===== config.mk =====
export PLATFORM = ihp-sg13g2
export DESIGN_NAME = uart_tx_fifo
export DESIGN_NICKNAME = d
export VERILOG_FILES = /design/src/rtl/uart_tx_fifo_pkg.sv /design/src/rtl/uart_tx_fifo_sync_fifo.sv /design/src/rtl/uart_tx_fifo.sv
export SDC_FILE = /design/constraint.sdc
export NUM_CORES = 1
export LEC_CHECK = 0
export ABC_AREA = 1
export BUFFER_PORTS_ARGS = -buffer_cell sg13g2_buf_4
export CORE_UTILIZATION = 55
export CTS_BUF_LIST = sg13g2_buf_16
export DETAILED_ROUTE_END_ITERATION = 8
export PLACE_DENSITY = 0.75
export SLEW_MARGIN = 20
export SYNTH_ARGS = -nofsm -noshare
export SYNTH_HDL_FRONTEND = slang
export SYNTH_SLANG_ARGS = --single-unit

===== constraint.sdc =====
create_clock -name clk -period 2.95 [get_ports clk]
set_input_delay 0.295 -clock clk [delete_from_list [all_inputs] [get_ports clk]]
set_output_delay 0.295 -clock clk [all_outputs]
set_load 0.01 [all_outputs]

===== src/rtl/uart_tx_fifo_pkg.sv =====
// Shared UART definitions: frame width, default baud divisor and serialiser states.
// The matching UART receiver imports the same package.
package uart_tx_fifo_pkg;

  localparam int unsigned UART_DATA_BITS       = 8;
  localparam int unsigned DEFAULT_CLKS_PER_BIT = 434;

  typedef enum logic [1:0] {
    ST_IDLE  = 2'd0,
    ST_START = 2'd1,
    ST_DATA  = 2'd2,
    ST_STOP  = 2'd3
  } tx_state_t;

endpackage


===== src/rtl/uart_tx_fifo_sync_fifo.sv =====
// Single-clock synchronous FIFO with first-word-fall-through read data.
// Occupancy is tracked explicitly; full/empty are decoded from it.
module sync_fifo #(
  parameter int unsigned WIDTH = 8,
  parameter int unsigned AW    = 4
) (
  input  logic             clk,
  input  logic             rst,
  input  logic             wr_en,
  input  logic [WIDTH-1:0] wr_data,
  input  logic             rd_en,
  output logic [WIDTH-1:0] rd_data,
  output logic             full,
  output logic             empty,
  output logic [AW:0]      level
);

  localparam int unsigned DEPTH = 2 ** AW;

  logic [WIDTH-1:0] r_mem [DEPTH];
  logic [AW-1:0]    r_wr_ptr;
  logic [AW-1:0]    r_rd_ptr;
  logic [AW:0]      r_level;
  logic             w_push;
  logic             w_pop;

  assign full    = (r_level == (AW+1)'(DEPTH));
  assign empty   = (r_level == '0);
  assign level   = r_level;
  assign rd_data = r_mem[r_rd_ptr];

  // A push into a full FIFO is dropped even when a pop frees a slot this cycle.
  assign w_push = wr_en && !full;
  assign w_pop  = rd_en && !empty;

  always_ff @(posedge clk) begin
    if (w_push) begin
      r_mem[r_wr_ptr] <= wr_data;
    end
  end

  always_ff @(posedge clk) begin
    if (rst) begin
      r_wr_ptr <= '0;
      r_rd_ptr <= '0;
      r_level  <= '0;
    end else begin
      if (w_push) begin
        r_wr_ptr <= r_wr_ptr + 1'b1;
      end
      if (w_pop) begin
        r_rd_ptr <= r_rd_ptr + 1'b1;
      end
      case ({w_push, w_pop})
        2'b10:   r_level <= r_level + 1'b1;
        2'b01:   r_level <= r_level - 1'b1;
        default: r_level <= r_level;
      endcase
    end
  end

endmodule


===== src/rtl/uart_tx_fifo.sv =====
// Buffered 8N1 UART transmitter: csr pushes bytes into a FIFO, the serialiser
// drains it back-to-back onto txd with a configurable number of stop bits.
module uart_tx_fifo
  import uart_tx_fifo_pkg::*;
#(
  parameter int unsigned CLKS_PER_BIT = DEFAULT_CLKS_PER_BIT,
  parameter int unsigned FIFO_AW      = 4,
  parameter int unsigned STOP_BITS    = 1
) (
  input  logic               clk,
  input  logic               rst,
  input  logic               wr_en,
  input  logic [7:0]         wr_data,
  output logic               full,
  output logic               empty,
  output logic [FIFO_AW:0]   level,
  output logic               busy,
  output logic               overflow,
  input  logic               clr_ovrflw,
  output logic               txd
);

  localparam int unsigned BW        = (CLKS_PER_BIT > 1) ? $clog2(CLKS_PER_BIT) : 1;
  localparam logic [BW-1:0] BAUD_LAST = BW'(CLKS_PER_BIT - 1);
  localparam logic [2:0]    BIT_LAST  = 3'(UART_DATA_BITS - 1);
  localparam logic [2:0]    STOP_LAST = 3'(STOP_BITS - 1);

  tx_state_t   r_state;
  tx_state_t   w_state_nxt;
  logic [BW-1:0] r_baud_cnt;
  logic [BW-1:0] w_baud_nxt;
  logic [2:0]  r_bit_cnt;
  logic [2:0]  w_bit_nxt;
  logic [7:0]  r_shift;
  logic [7:0]  w_shift_nxt;
  logic        r_txd;
  logic        w_txd_nxt;
  logic        r_overflow;
  logic        w_pop;
  logic        w_baud_done;
  logic [7:0]  w_rd_data;

  sync_fifo #(
    .WIDTH (UART_DATA_BITS),
    .AW    (FIFO_AW)
  ) u_fifo (
    .clk     (clk),
    .rst     (rst),
    .wr_en   (wr_en),
    .wr_data (wr_data),
    .rd_en   (w_pop),
    .rd_data (w_rd_data),
    .full    (full),
    .empty   (empty),
    .level   (level)
  );

  assign busy        = (r_state != ST_IDLE);
  assign txd         = r_txd;
  assign overflow    = r_overflow;
  assign w_baud_done = (r_baud_cnt == BAUD_LAST);

  always_ff @(posedge clk) begin
    if (rst) begin
      r_overflow <= 1'b0;
    end else if (wr_en && full) begin
      r_overflow <= 1'b1;
    end else if (clr_ovrflw) begin
      r_overflow <= 1'b0;
    end
  end

  always_ff @(posedge clk) begin
    if (rst) begin
      r_state    <= ST_IDLE;
      r_baud_cnt <= '0;
      r_bit_cnt  <= '0;
      r_shift    <= '0;
      r_txd      <= 1'b1;
    end else begin
      r_state    <= w_state_nxt;
      r_baud_cnt <= w_baud_nxt;
      r_bit_cnt  <= w_bit_nxt;
      r_shift    <= w_shift_nxt;
      r_txd      <= w_txd_nxt;
    end
  end

  // bit_cnt doubles as the stop-bit counter so baud_cnt stays one bit period wide.
  always_comb begin
    w_state_nxt = r_state;
    w_baud_nxt  = r_baud_cnt;
    w_bit_nxt   = r_bit_cnt;
    w_shift_nxt = r_shift;
    w_txd_nxt   = r_txd;
    w_pop       = 1'b0;
    case (r_state)
      ST_IDLE: begin
        w_txd_nxt = 1'b1;
        if (!empty) begin
          w_pop       = 1'b1;
          w_shift_nxt = w_rd_data;
          w_txd_nxt   = 1'b0;
          w_baud_nxt  = '0;
          w_state_nxt = ST_START;
        end
      end
      ST_START: begin
        if (w_baud_done) begin
          w_baud_nxt  = '0;
          w_bit_nxt   = '0;
          w_txd_nxt   = r_shift[0];
          w_shift_nxt = {1'b0, r_shift[7:1]};
          w_state_nxt = ST_DATA;
        end else begin
          w_baud_nxt = r_baud_cnt + 1'b1;
        end
      end
      ST_DATA: begin
        if (w_baud_done) begin
          w_baud_nxt = '0;
          if (r_bit_cnt == BIT_LAST) begin
            w_bit_nxt   = '0;
            w_txd_nxt   = 1'b1;
            w_state_nxt = ST_STOP;
          end else begin
            w_bit_nxt   = r_bit_cnt + 1'b1;
            w_txd_nxt   = r_shift[0];
            w_shift_nxt = {1'b0, r_shift[7:1]};
          end
        end else begin
          w_baud_nxt = r_baud_cnt + 1'b1;
        end
      end
      ST_STOP: begin
        if (w_baud_done) begin
          w_baud_nxt = '0;
          if (r_bit_cnt == STOP_LAST) begin
            w_bit_nxt = '0;
            if (!empty) begin
              w_pop       = 1'b1;
              w_shift_nxt = w_rd_data;
              w_txd_nxt   = 1'b0;
              w_state_nxt = ST_START;
            end else begin
              w_state_nxt = ST_IDLE;
            end
          end else begin
            w_bit_nxt = r_bit_cnt + 1'b1;
          end
        end else begin
          w_baud_nxt = r_baud_cnt + 1'b1;
        end
      end
      default: begin
        w_state_nxt = ST_IDLE;
      end
    endcase
  end

endmodule


Yosys cells after proc, flatten, opt, wreduce, memory -nomap -nowiden
Memory sizes are Yosys's and may differ from the RTL's. A register that Yosys moved wholly into a read port is not among the register bits.
Index checks and enable logic that the tools add are counted.
{ "totals": {"elab_cells": 92, "out_inout_bits": 10, "ramBits": 128, "inputBits": 12, "mem_count": 1, "register_bits": 37} }
{ "memory_table": {"columns": ["name", "depth", "word_bits", "read_ports", "rd_ports_with_merged_regs", "wr", "line", "source"], "rows": [
  ["u_fifo.r_mem", 16, 8, 1, 1, 1, "uart_tx_fifo_sync_fifo.sv:20", "logic [WIDTH-1:0] r_mem [DEPTH];"]
]} }
{ "classes": {"addsub": 6, "n_mux": 43, "n_eq_ne": 16, "reduce_logical": 17} }
{ "op_table": {"columns": ["op", "n"], "rows": [
  ["$mux 8", 6],
  ["$pmux 8 s4", 1],
  ["$mux 9", 2],
  ["$pmux 9 s2", 1],
  ["$ne 2x2->1 const B", 8],
  ["$mux 1", 15],
  ["$mux 3", 5],
  ["$mux 2", 6],
  ["$pmux 5 s2", 1],
  ["$reduce_and 5->1", 2],
  ["$add 9x1->9 const B", 1],
  ["$eq 9x9->1 const B", 1],
  ["$pmux 3 s3", 1],
  ["$add 4x1->4 const B", 2],
  ["$mux 4", 2],
  ["$pmux 2 s4", 1],
  ["$eq 2x2->1 const B", 3],
  ["$reduce_and 6->1", 1],
  ["$reduce_bool 2->1", 3],
  ["$add 5x1->5 const B", 1],
  ["$eq 5x5->1 const B", 1],
  ["$logic_not 5->1", 1],
  ["$sub 5x1->5 const B", 1],
  ["$eq 2x1->1 const B", 2],
  ["11 further kinds", 14]
]} }

Longest topological paths before layout
Gate-level depths: netlist of the first run.
{ "logic_depth": {"word_depth": 8, "mapped_depth": 16} }

Modules after synthesis
Synthesis of the first run repeated with hierarchy kept, for this count alone.
{ "unflattened": {"hier_cells": 1015, "area_unflattened_um2": 15335.2} }
{ "modules_own_cells": {"columns": ["module", "area_per_inst_um2", "n_inst", "cells_per_inst"], "rows": [
  ["sync_fifo", 12675.3, 1, 812],
  ["uart_tx_fifo", 2659.9, 1, 203]
]} }

Worst setup path after synthesis of the first run
OpenSTA, ideal clock, no wires.
{ "synth_path": {"path_type": "reg2reg", "startpoint": "register u_fifo.r_level[0], in the netlist u_fifo.level[0]", "endpoint": "register u_fifo.r_level[4], in the netlist u_fifo.level[4]", "synth_period_minus_slack_ps": 1274, "stages_incl_launch_ff": 12, "arrival_time_ps": 1155, "required_time_ps": 2831, "path_slack_ps": 1676, "path_cell_list": "dfrbpq_1 -> nor2_2 -> nand3_1 -> nand2_2 -> buf_8 -> nand3_1 -> buf_4 -> xor2_1 -> o21ai_1 -> nand3_1 -> nand2_1 -> nor2_1"} }
{ "synth_between": {"elab_chain_cells": 8, "word_cells_on_any_way": 16, "classes_between": "add/sub (2); eq/ne (3); mux (5); reduce/logical (6)"} }
{ "synth_rtl": {"columns": ["element", "line", "source"], "rows": [
  ["start: declaration", "uart_tx_fifo_sync_fifo.sv:23", "logic [AW:0] r_level;"],
  ["start signal: assignment", "uart_tx_fifo_sync_fifo.sv:55", "2'b10: r_level <= r_level + 1'b1;"],
  ["start signal: assignment", "uart_tx_fifo_sync_fifo.sv:56", "2'b01: r_level <= r_level - 1'b1;"],
  ["start signal: assignment", "uart_tx_fifo_sync_fifo.sv:57", "default: r_level <= r_level;"],
  ["$logic_not 5->1", "uart_tx_fifo_sync_fifo.sv:28", "assign empty = (r_level == '0);"],
  ["$mux 1", "uart_tx_fifo.sv:100, uart_tx_fifo.sv:140", null],
  ["$mux 1", "uart_tx_fifo.sv:138", "if (r_bit_cnt == STOP_LAST) begin"],
  ["$mux 1", "uart_tx_fifo.sv:136", "if (w_baud_done) begin"],
  ["$pmux 1 s2", "uart_tx_fifo.sv:97", "case (r_state)"],
  ["$logic_and 1x1->1", "uart_tx_fifo_sync_fifo.sv:34", "assign w_pop = rd_en && !empty;"],
  ["$eq 2x1->1 or $eq 2x2->1 (tied branches)", "uart_tx_fifo_sync_fifo.sv:54", "case ({w_push, w_pop})"],
  ["$pmux 5 s2 or $reduce_bool 2->1 (tied branches)", null, null]
]} }
Several ways; a longest one is shown, not always the timed one.
A chain may end at the register's enable or synchronous reset.

Worst setup path after layout of the first run
{ "layout_path": {"startpoint": "register r_state[1]", "endpoint": "register u_fifo.r_level[4], in the netlist u_fifo.level[4]"} }
{ "layout_between": {"elab_chain_cells": 5, "word_cells_on_any_way": 8, "classes_between": "eq/ne (3); mux (2); reduce/logical (3)"} }
{ "layout_rtl": {"columns": ["element", "line", "source"], "rows": [
  ["start: declaration", "uart_tx_fifo.sv:28", "tx_state_t r_state;"],
  ["start signal: assignment", "uart_tx_fifo.sv:81", "r_state <= w_state_nxt;"],
  ["$eq 2x2->1 or $logic_not 2->1 (tied branches)", "uart_tx_fifo.sv:97", null],
  ["$pmux 1 s2 (*)", "uart_tx_fifo.sv:97", null],
  ["$logic_and 1x1->1 (*)", "uart_tx_fifo_sync_fifo.sv:34", null],
  ["$eq 2x1->1 or $eq 2x2->1 (tied branches)", "uart_tx_fifo_sync_fifo.sv:54", null],
  ["$pmux 5 s2 or $reduce_bool 2->1 (tied branches)", null, null]
]} }
Every way passes the cells marked *; elsewhere a longest branch is shown, timed or not.

==> results.sh, run 1 <==
export IMPL_die_w_um=201
export IMPL_cts_hold_buf=0
export IMPL_avgSynthCellArea_um2=15.5
export IMPL_nWellTaps=0
export IMPL_core_um2=26800
export IMPL_min_path_type="input port to flip-flop"
export IMPL_cp_end_kind="flip-flop"
export IMPL_placedInstanceArea_um2=16800
export IMPL_final_antenna_net_count=0
export IMPL_io_pins=22
export IMPL_cpMostUsedCell="nand2_2"
export IMPL_cts_setup_buffers=0
export IMPL_rsz0062_at_grt="false"
export IMPL_drt_initial_drc_count=397
export IMPL_seq_area_um2=8280
export IMPL_antenna_cells=0
export IMPL_portBuffers=21
export IMPL_die_area_um2=40200
export IMPL_fmax_mhz=597
export IMPL_ys_ff_latch=169
export IMPL_num_fill_cells=1213
export IMPL_post_route_period_util_pct=56.8
export IMPL_fin_util_pct=70.9
export IMPL_area_growth_pct=26.2
export IMPL_h_tree_depth=5
export IMPL_drc=0
export IMPL_multiInputGateArea_um2=5780
export IMPL_grt_max_degree=17
export IMPL_clk_latency_ns=0.29
export IMPL_wl_mm=28.3
export IMPL_leakage_nw=621
export IMPL_synth_distinct_cells=30
export IMPL_first_pass_iters=5
export IMPL_start_util_pct=56.2
export IMPL_worst_slew_pin_slew_ns=0.307
export IMPL_synth_warnings=1
export IMPL_fin_cells=1253
export IMPL_core_rowCount=43
export IMPL_drv_cap=0
export IMPL_setup_viol=0
export IMPL_dp_hpwl_mm=21.1
export IMPL_path_buf_inv=1
export IMPL_syn_inst=976
export IMPL_outcome="complete, but fails checks"
export IMPL_grt_total_usage_pct=9.66
export IMPL_clockRootBuffer="buf_16"
export IMPL_grt_pass1_vias=7089
export IMPL_drive_above_1_share_pct=8.54
export IMPL_synth_top_area_share_pct=54.9
export IMPL_synth_area_top_cells="dfrbpq_1 (55%), o21ai_1 (12%), nand2_1 (8.7%)"
export IMPL_required_ns=3.12
export IMPL_overflow=0
export IMPL_startpoint="r_state[1]"
export IMPL_viasPerCell=5.68
export IMPL_antenna_found_initial=0
export IMPL_drv_fanout=1
export IMPL_powerDensity_nw_per_um2=443
export IMPL_numCtsBuffers=49
export IMPL_fin_crit_ns=1.68
export IMPL_cts_clk_slew_worst_paths_ns=0.02
export IMPL_ctsResizeCount=0
export IMPL_crit_family="simple AND/OR/NAND/NOR gates"
export IMPL_fin_tns_setup_ns=0
export IMPL_crit_type="flip-flop to flip-flop"
export IMPL_yosysTopAreaCell="dfrbpq_1"
export IMPL_nets=1258
export IMPL_violations="max-fanout violations"
export IMPL_arrival_ns=1.84
export IMPL_start_kind="flip-flop"
export IMPL_clock_sinks=169
export IMPL_finalHoldViolCount=0
export IMPL_crit_fanout=8
export IMPL_cp_slowest_cell="nand3_1"
export IMPL_slew_violations=0
export IMPL_crit_chain="inv_4 -> nand2_2 -> nand2_2 -> nand2_2 -> nor2_2 -> nand3_1 -> xor2_1 -> o21ai_1 -> nand3_1 -> nand2_1 -> nor2_1"
export IMPL_r2r_start="r_state[1]"
export IMPL_fp_dieH_um=201
export IMPL_stdcell_area_um2=19000
export IMPL_max_stage_delay_ns=0.27
export IMPL_cts_tree="built"
export IMPL_ir_drop_v=0.0120
export IMPL_skew_ns=0.00581
export IMPL_min_from="rst"
export IMPL_dp_cells=1195
export IMPL_relSlewSlack_pct=87.7
export IMPL_vias=7114
export IMPL_yosysSeqAreaShare_pct=54.9
export IMPL_place_gp_congestion=0.472
export IMPL_wire_per_inst_um=22.6
export IMPL_cts_buffer_depth=3
export IMPL_netlist_area_um2=15100
export IMPL_grt_pass1_wl_mm=44.9
## metal layers
metal / up-vias / GRT usage [%] / wire length (um)
Metal1: 3758 / - / -
Metal4: 2 / 0 / 981
Metal3: 171 / 15.8 / 12800
Metal2: 3183 / 23.6 / 14500
Metal5: - / 0 / 19
## worst paths after layout
| path | to | slack [ns] | depth (start not counted) |
|---|---|---|---|
| setup / recovery | u_fifo.level[4] | 1.27 | 11 |
| hold / removal | u_fifo.r_wr_ptr[3] | 0.18 | 2 |
| setup reg to reg | u_fifo.level[4] | 1.27 | 11 |
| hold reg to reg | flip-flop | 0.28 | 1 |
## placed cells by master (no fill, tap or decap), drive strengths merged
master,netlist,routed
o21ai,192,192
nand2,190,190
dfrbpq,169,169
tiehi,1,169
buf,57,157
inv,91,100
a21oi,71,71
nand3,70,70
nand2b,44,44
nor2,44,44
nor3,22,22
a221oi,5,5
mux2,5,5
nor2b,4,4
a22oi,4,4
xnor2,2,2
nand4,2,2
nor4,1,1
a21o,1,1
xor2,1,1
## cell families (layout without fill, tap and decap cells)
family | count (synthesis) | count (layout) | share of synthesized area (%)
AO/OA/AOI/OAI | 273 | 273 | 16.8
XOR/XNOR | 3 | 3 | 0.289
buffers and inverters | 148 | 257 | 6.75
flip-flops | 169 | 169 | 54.9
multiplexers | 5 | 5 | 0.602
other | 1 | 169 | 0.0481
AND/OR/NAND/NOR | 377 | 377 | 20.6
## synthesized netlist by cell type, drive strengths merged
cell,instances
o21ai,192
nor2,44
nor3,22
nand4,2
a21oi,71
tiehi,1
nand2b,44
nand2,190
mux2,5
a22oi,4
a221oi,5
nor4,1
xor2,1
nand3,70
buf,57
xnor2,2
dfrbpq,169
inv,91
nor2b,4
a21o,1
## registers in the layout (all words and copies together) (netlist names), named ones only
register         flops
r_state              2
u_fifo.r_wr_ptr      4
overflow             1
r_baud_cnt           9
u_fifo.level         5
r_shift              8
u_fifo.r_mem       128
r_bit_cnt            3
txd                  1
u_fifo.r_rd_ptr      4
## report_power, final
| group | internal (mW) | switching (mW) |
|---|---|---|
| combinational | 0.508 | 0.851 |
| clock | 2.41 | 0.882 |
| sequential | 3.61 | 0.157 |
## through the flow
stage | setup slack, ns | hold WS (ns) | total power, mW
after floorplan | 1.68 | 0.256 | 4.74
after detailed placement | 1.32 | 0.277 | 5.12
after global placement | 1.35 | 0.271 | 5.08
final | 1.27 | 0.178 | 8.42
after CTS | 1.30 | 0.159 | 8.43
after global routing | 1.17 | 0.164 | 8.73
## area by class of cell
cell class / instances / share of cell area, %
timing repair buffer: 108 / 4.92
clock buffer: 49 / 11.7
sequential: 169 / 43.5
tie: 169 / 6.45
inverter: 91 / 2.82
multi-input combinational: 658 / 30.4
clock inverter: 9 / 0.257
## worst register-to-register path: stages, from the launching register on
cell and delay, ns:
dfrbpq_1 0.23, inv_4 0.04, nand2_2 0.15, nand2_2 0.13, nand2_2 0.07, nor2_2 0.07
nand3_1 0.27, xor2_1 0.24, o21ai_1 0.18, nand3_1 0.11, nand2_1 0.04, nor2_1 0.03
(Power assumes the default switching activity.)
==> run 2, diff against run 1 <==
--- a/config.mk
+++ b/config.mk
@@ -10,7 +10,7 @@
 export CORE_UTILIZATION = 55
 export CTS_BUF_LIST = sg13g2_buf_16
 export DETAILED_ROUTE_END_ITERATION = 8
-export PLACE_DENSITY = 0.75
+export PLACE_DENSITY = 0.78
 export SLEW_MARGIN = 20
 export SYNTH_ARGS = -nofsm -noshare
 export SYNTH_HDL_FRONTEND = slang
==> constraint.sdc (replaced) <==
create_clock -name clk -period 1.4 [get_ports clk]
set_input_delay 0.14 -clock clk [delete_from_list [all_inputs] [get_ports clk]]
set_output_delay 0.14 -clock clk [all_outputs]
set_load 0.01 [all_outputs]
==> results.sh, run 2 (synthesis gave the netlist of run 1 again) <==
export IMPL_outcome="complete, but fails checks"
export IMPL_violations="max-fanout violations, negative setup slack"
export IMPL_place_gp_congestion=0.466
export IMPL_clk_latency_ns=0.29
export IMPL_clockRootBuffer="buf_16"
export IMPL_leakage_nw=585
export IMPL_fmax_mhz=712
export IMPL_final_antenna_net_count=0
export IMPL_grt_pass1_wl_mm=47.6
export IMPL_finalPower_mw=18.3
export IMPL_portBuffers=21
export IMPL_cp_end_kind="flip-flop"
export IMPL_skew_ns=0.00678
export IMPL_rsz0062_at_grt="true"
export IMPL_die_area_um2=40200
export IMPL_fin_crit_ns=1.40
export IMPL_drv_cap=0
export IMPL_dp_cells=1239
export IMPL_fp_dieH_um=201
export IMPL_cts_tree="built"
export IMPL_drive_above_1_share_pct=13.1
export IMPL_viasPerCell=5.80
export IMPL_cts_clk_slew_worst_paths_ns=0.02
export IMPL_first_pass_iters=5
export IMPL_multiInputGateArea_um2=5830
export IMPL_required_ns=1.55
export IMPL_core_um2=26800
export IMPL_drt_initial_drc_count=591
export IMPL_setup_slack_ns=-0.00407
export IMPL_largest_reg_flops=128
export IMPL_cts_buffer_depth=3
export IMPL_fin_cells=1318
export IMPL_reg_top3="u_fifo.r_mem (128), r_baud_cnt (9), r_shift (8)"
export IMPL_antenna_found_initial=0
export IMPL_arrival_ns=1.56
export IMPL_seq_area_um2=8290
export IMPL_die_w_um=201
export IMPL_finalHoldViolCount=0
export IMPL_antenna_cells=0
export IMPL_core_rowCount=43
export IMPL_grt_pass1_vias=7445
export IMPL_drv_fanout=1
export IMPL_wl_mm=30.7
export IMPL_powerDensity_nw_per_um2=923
export IMPL_io_pins=22
export IMPL_overflow=0
export IMPL_start_util_pct=56.2
export IMPL_clock_sinks=169
export IMPL_regMostFlops="u_fifo.r_mem"
export IMPL_slew_violations=0
export IMPL_numCtsBuffers=49
export IMPL_nets=1323
export IMPL_relSlewSlack_pct=87.5
export IMPL_pre_cts_ws_ns=0.0150
export IMPL_grt_max_degree=17
export IMPL_num_fill_cells=1164
export IMPL_ir_drop_v=0.0114
export IMPL_dp_hpwl_mm=21.6
export IMPL_final_common_cell="o21ai_1"
export IMPL_nWellTaps=0
export IMPL_min_path_type="input port to flip-flop"
export IMPL_start_kind="flip-flop"
export IMPL_fin_tns_setup_ns=-0.00407
export IMPL_wire_per_inst_um=23.3
export IMPL_layout_common_cells="o21ai_1 (192), nand2_1 (174), tiehi (169), dfrbpq_1 (163), buf_1 (107)"
export IMPL_area_growth_pct=31.2
export IMPL_worst_slew_pin_slew_ns=0.312
export IMPL_post_route_period_util_pct=100
export IMPL_h_tree_depth=5
export IMPL_drc=0
export IMPL_vias=7643
export IMPL_grt_total_usage_pct=10.2
export IMPL_hold_slack_ns=0.0555
export IMPL_setup_viol=1
export IMPL_crit_fanout=8
export IMPL_crit_type="flip-flop to flip-flop"
## run 2: worst paths after layout
kind	startpoint	to	slack [ns]	depth (start not counted)
max	r_baud_cnt[1]	r_shift[4]	-0.004	14
min	wr_en	overflow	0.06	3
max reg2reg	r_baud_cnt[1]	r_shift[4]	-0.004	14
min reg2reg	u_fifo.r_rd_ptr[3]	flip-flop	0.28	1
## run 2: final cells by class
cell class | count | area share [%]
timing repair buffer | 173 | 8.22
inverter | 91 | 2.74
clock buffer | 49 | 11.2
sequential | 169 | 41.9
tie | 169 | 6.20
clock inverter | 9 | 0.248
multi-input combinational | 658 | 29.5
## run 2: worst max-delay path: stages, from the launching register on
cell and delay (ns):
dfrbpq_2 0.19, inv_4 0.03, nand2_2 0.04, nor2_2 0.06
nand3_1 0.12, nand2_2 0.09, buf_2 0.10, inv_4 0.03
nor2_2 0.06, o21ai_1 0.10, nor2_2 0.10, buf_8 0.10
o21ai_1 0.06, nand2b_1 0.10, a21oi_1 0.08
## run 2: metal layers
metal,wire length (um),track usage (%),up-vias
Metal5,35,0,-
Metal4,1910,0.233,7
Metal3,12800,15.5,298
Metal2,16000,26.1,3454
Metal1,-,-,3884
## run 2: metrics by stage
step / instance area, um2 / util [%]
2_1_floorplan: 16300 / -
3_3_place_gp: 17200 / 64.1
3_5_place_dp: 17200 / 64.1
4_1_cts: 19500 / 72.6
5_1_grt: 19800 / 73.7
6_report: 19800 / 73.7
## run 2: what timing repair did
| item | in CTS | in global routing |
|---|---|---|
| setup buffers | 0 | 20 |
| hold buffers | 1 | 0 |
| setup endpoints to repair | 0 | 42 |
| resized for setup | 0 | 35 |
| hold endpoints to repair | 3 | 0 |
## run 2: where the power goes
group	switching [mW]	total, mW	internal, mW
Combinational	1.99	3.36	1.36
Clock	1.90	6.99	5.09
Sequential	0.297	7.92	7.62
Total	4.19	18.3	14.1
==> run 3, diff against run 2 <==
--- a/config.mk
+++ b/config.mk
@@ -7,10 +7,12 @@
 export LEC_CHECK = 0
 export ABC_AREA = 1
 export BUFFER_PORTS_ARGS = -buffer_cell sg13g2_buf_4
-export CORE_UTILIZATION = 55
+export CELL_PAD_IN_SITES_DETAIL_PLACEMENT = 1
+export CELL_PAD_IN_SITES_GLOBAL_PLACEMENT = 1
+export CORE_UTILIZATION = 45
 export CTS_BUF_LIST = sg13g2_buf_16
 export DETAILED_ROUTE_END_ITERATION = 8
-export PLACE_DENSITY = 0.78
+export PLACE_DENSITY_LB_ADDON = 0.1
 export SLEW_MARGIN = 20
 export SYNTH_ARGS = -nofsm -noshare
 export SYNTH_HDL_FRONTEND = slang
==> results.sh, run 3 (synthesis gave the netlist of run 1 again) <==
export IMPL_outcome="complete, but fails checks"
export IMPL_violations="max-fanout violations"
export IMPL_pre_cts_ws_ns=-0.0964
export IMPL_wl_metal3_mm=14.5
export IMPL_core_um2=33100
export IMPL_setup_viol=0
export IMPL_antenna_cells=0
export IMPL_clock_sinks=169
export IMPL_fp_dieH_um=218
export IMPL_wl_mm=33.6
export IMPL_cts_clk_slew_worst_paths_ns=0.02
export IMPL_seq_area_um2=8290
export IMPL_multiInputGateArea_um2=5850
export IMPL_final_common_cell="o21ai_1"
export IMPL_start_kind="flip-flop"
export IMPL_worst_slew_pin_slew_ns=0.293
export IMPL_leakage_nw=807
export IMPL_wl_metal4_um=373
export IMPL_drt_initial_drc_count=282
export IMPL_fin_crit_ns=1.38
export IMPL_nets=1333
export IMPL_relSlewSlack_pct=88.3
export IMPL_grt_pass1_wl_mm=52.6
export IMPL_die_w_um=218
export IMPL_fin_cells=1328
export IMPL_start_util_pct=45.6
export IMPL_first_pass_iters=4
export IMPL_finalHoldViolCount=0
export IMPL_final_antenna_net_count=0
export IMPL_ir_drop_v=0.0129
export IMPL_grt_pass1_vias=7963
export IMPL_cp_end_kind="flip-flop"
export IMPL_startpoint="u_fifo.level[2]"
export IMPL_grt_max_degree=17
export IMPL_required_ns=1.57
export IMPL_min_path_type="input port to flip-flop"
export IMPL_largest_reg_flops=128
export IMPL_dp_hpwl_mm=24.8
export IMPL_arrival_ns=1.54
export IMPL_die_area_um2=47500
export IMPL_dp_cells=1245
export IMPL_hold_slack_ns=0.0510
export IMPL_portBuffers=21
export IMPL_cp_slowest_cell="nand3_1"
export IMPL_numCtsBuffers=49
export IMPL_post_route_period_util_pct=98.4
export IMPL_regMostFlops="u_fifo.r_mem"
export IMPL_powerDensity_nw_per_um2=921
export IMPL_drive_above_1_share_pct=15.3
export IMPL_vias=7411
export IMPL_setup_slack_ns=0.0224
export IMPL_rsz0062_at_grt="true"
export IMPL_clockRootBuffer="buf_16"
export IMPL_area_growth_pct=33.8
export IMPL_min_from="wr_en"
export IMPL_wl_metal2_mm=18.7
export IMPL_drv_fanout=1
export IMPL_viasPerCell=5.58
export IMPL_nWellTaps=0
export IMPL_place_gp_congestion=0.457
export IMPL_h_tree_depth=5
export IMPL_cts_tree="built"
export IMPL_io_pins=22
export IMPL_cts_buffer_depth=3
export IMPL_reg2reg_slack_ns=0.02
export IMPL_whs_path_depth=3
export IMPL_overflow=0
export IMPL_drv_cap=0
export IMPL_reg_top3="u_fifo.r_mem (128), r_baud_cnt (9), r_shift (8)"
export IMPL_crit_type="flip-flop to flip-flop"
export IMPL_wire_per_inst_um=25.3
export IMPL_slew_violations=0
export IMPL_core_rowCount=48
export IMPL_skew_ns=0.0116
export IMPL_drc=0
export IMPL_grt_total_usage_pct=9.55
export IMPL_crit_fanout=5
export IMPL_crit_chain="nor2_2 -> nand3_1 -> nand2_2 -> nor2_2 -> nand3_1 -> buf_4 -> xor2_1 -> buf_2 -> buf_2 -> nand3_1 -> nand2_2 -> nand2_2 -> a21oi_1"
export IMPL_layout_common_cells="o21ai_1 (192), tiehi (169), nand2_1 (166), dfrbpq_1 (165), buf_1 (92)"
export IMPL_ff2ff_path_depth=13
export IMPL_fmax_mhz=726
export IMPL_max_stage_delay_ns=0.19
export IMPL_clk_latency_ns=0.29
export IMPL_r2r_start="u_fifo.level[2]"
export IMPL_num_fill_cells=2170
export IMPL_antenna_found_initial=0
run 3: changes by cell type in the layout (fill, tap and decap cells not counted), moves of 3 or more:
| cell | before | now |
|---|---|---|
| nand2_2 | 16 | 24 |
| inv_1 | 88 | 85 |
| buf_4 | 34 | 46 |
| buf_1 | 107 | 92 |
| nand2_1 | 174 | 166 |
| buf_8 | 4 | 15 |
run 3: through the flow:
stage / TNS, ns / cell area, um2 / total power, mW / util [%]
after floorplan: 0 / 16300 / 10.0 / -
after global placement: -0.0163 / 17500 / 11.1 / 52.9
after detailed placement: -0.200 / 17500 / 11.2 / 52.9
after CTS: -0.0110 / 19900 / 18.3 / 60.1
after global routing: -0.855 / 20200 / 19.3 / 61.0
final: 0 / 20200 / 18.6 / 61.0
run 3: layout make-up:
| class | instances | share of cell area [%] |
|---|---|---|
| timing repair buffer | 183 | 9.83 |
| clock buffer | 49 | 11.0 |
| clock inverter | 9 | 0.243 |
| sequential | 169 | 41.1 |
| multi-input combinational | 658 | 29.0 |
| tie | 169 | 6.08 |
| inverter | 91 | 2.73 |
run 3: path summary, 6_finish.rpt:
path / endpoint
max: u_fifo.level[3]
min reg2reg: flip-flop
min: overflow
max reg2reg: u_fifo.level[3]
run 3: critical path, delay by kind of cell, from the launching register on:
family / cells / cell delay, ns
buf+inv: 3 / 0.31
simple gates: 8 / 0.61
flops: 1 / 0.18
compound gates: 1 / 0.06
xor+xnor: 1 / 0.10
run 3: repair_timing:
item                                    in CTS  in global routing
setup buffers                                3                 20
hold endpoints to repair                     2                  0
resized for setup                            2                 38
hold buffers                                 3                  0
endpoints found under the setup margin      10                 41
pin swaps                                    3                 19
run 3: layer usage:
metal   share of wire, %  track usage (%)
Metal3                43             15.0
Metal2                56             24.2
Metal4               1.1                0
Metal5                 0                0
run 3: report_power, final:
| group | internal, mW | switching, mW |
|---|---|---|
| combinational | 1.55 | 2.16 |
| clock | 5.08 | 1.89 |
| sequential | 7.62 | 0.276 |
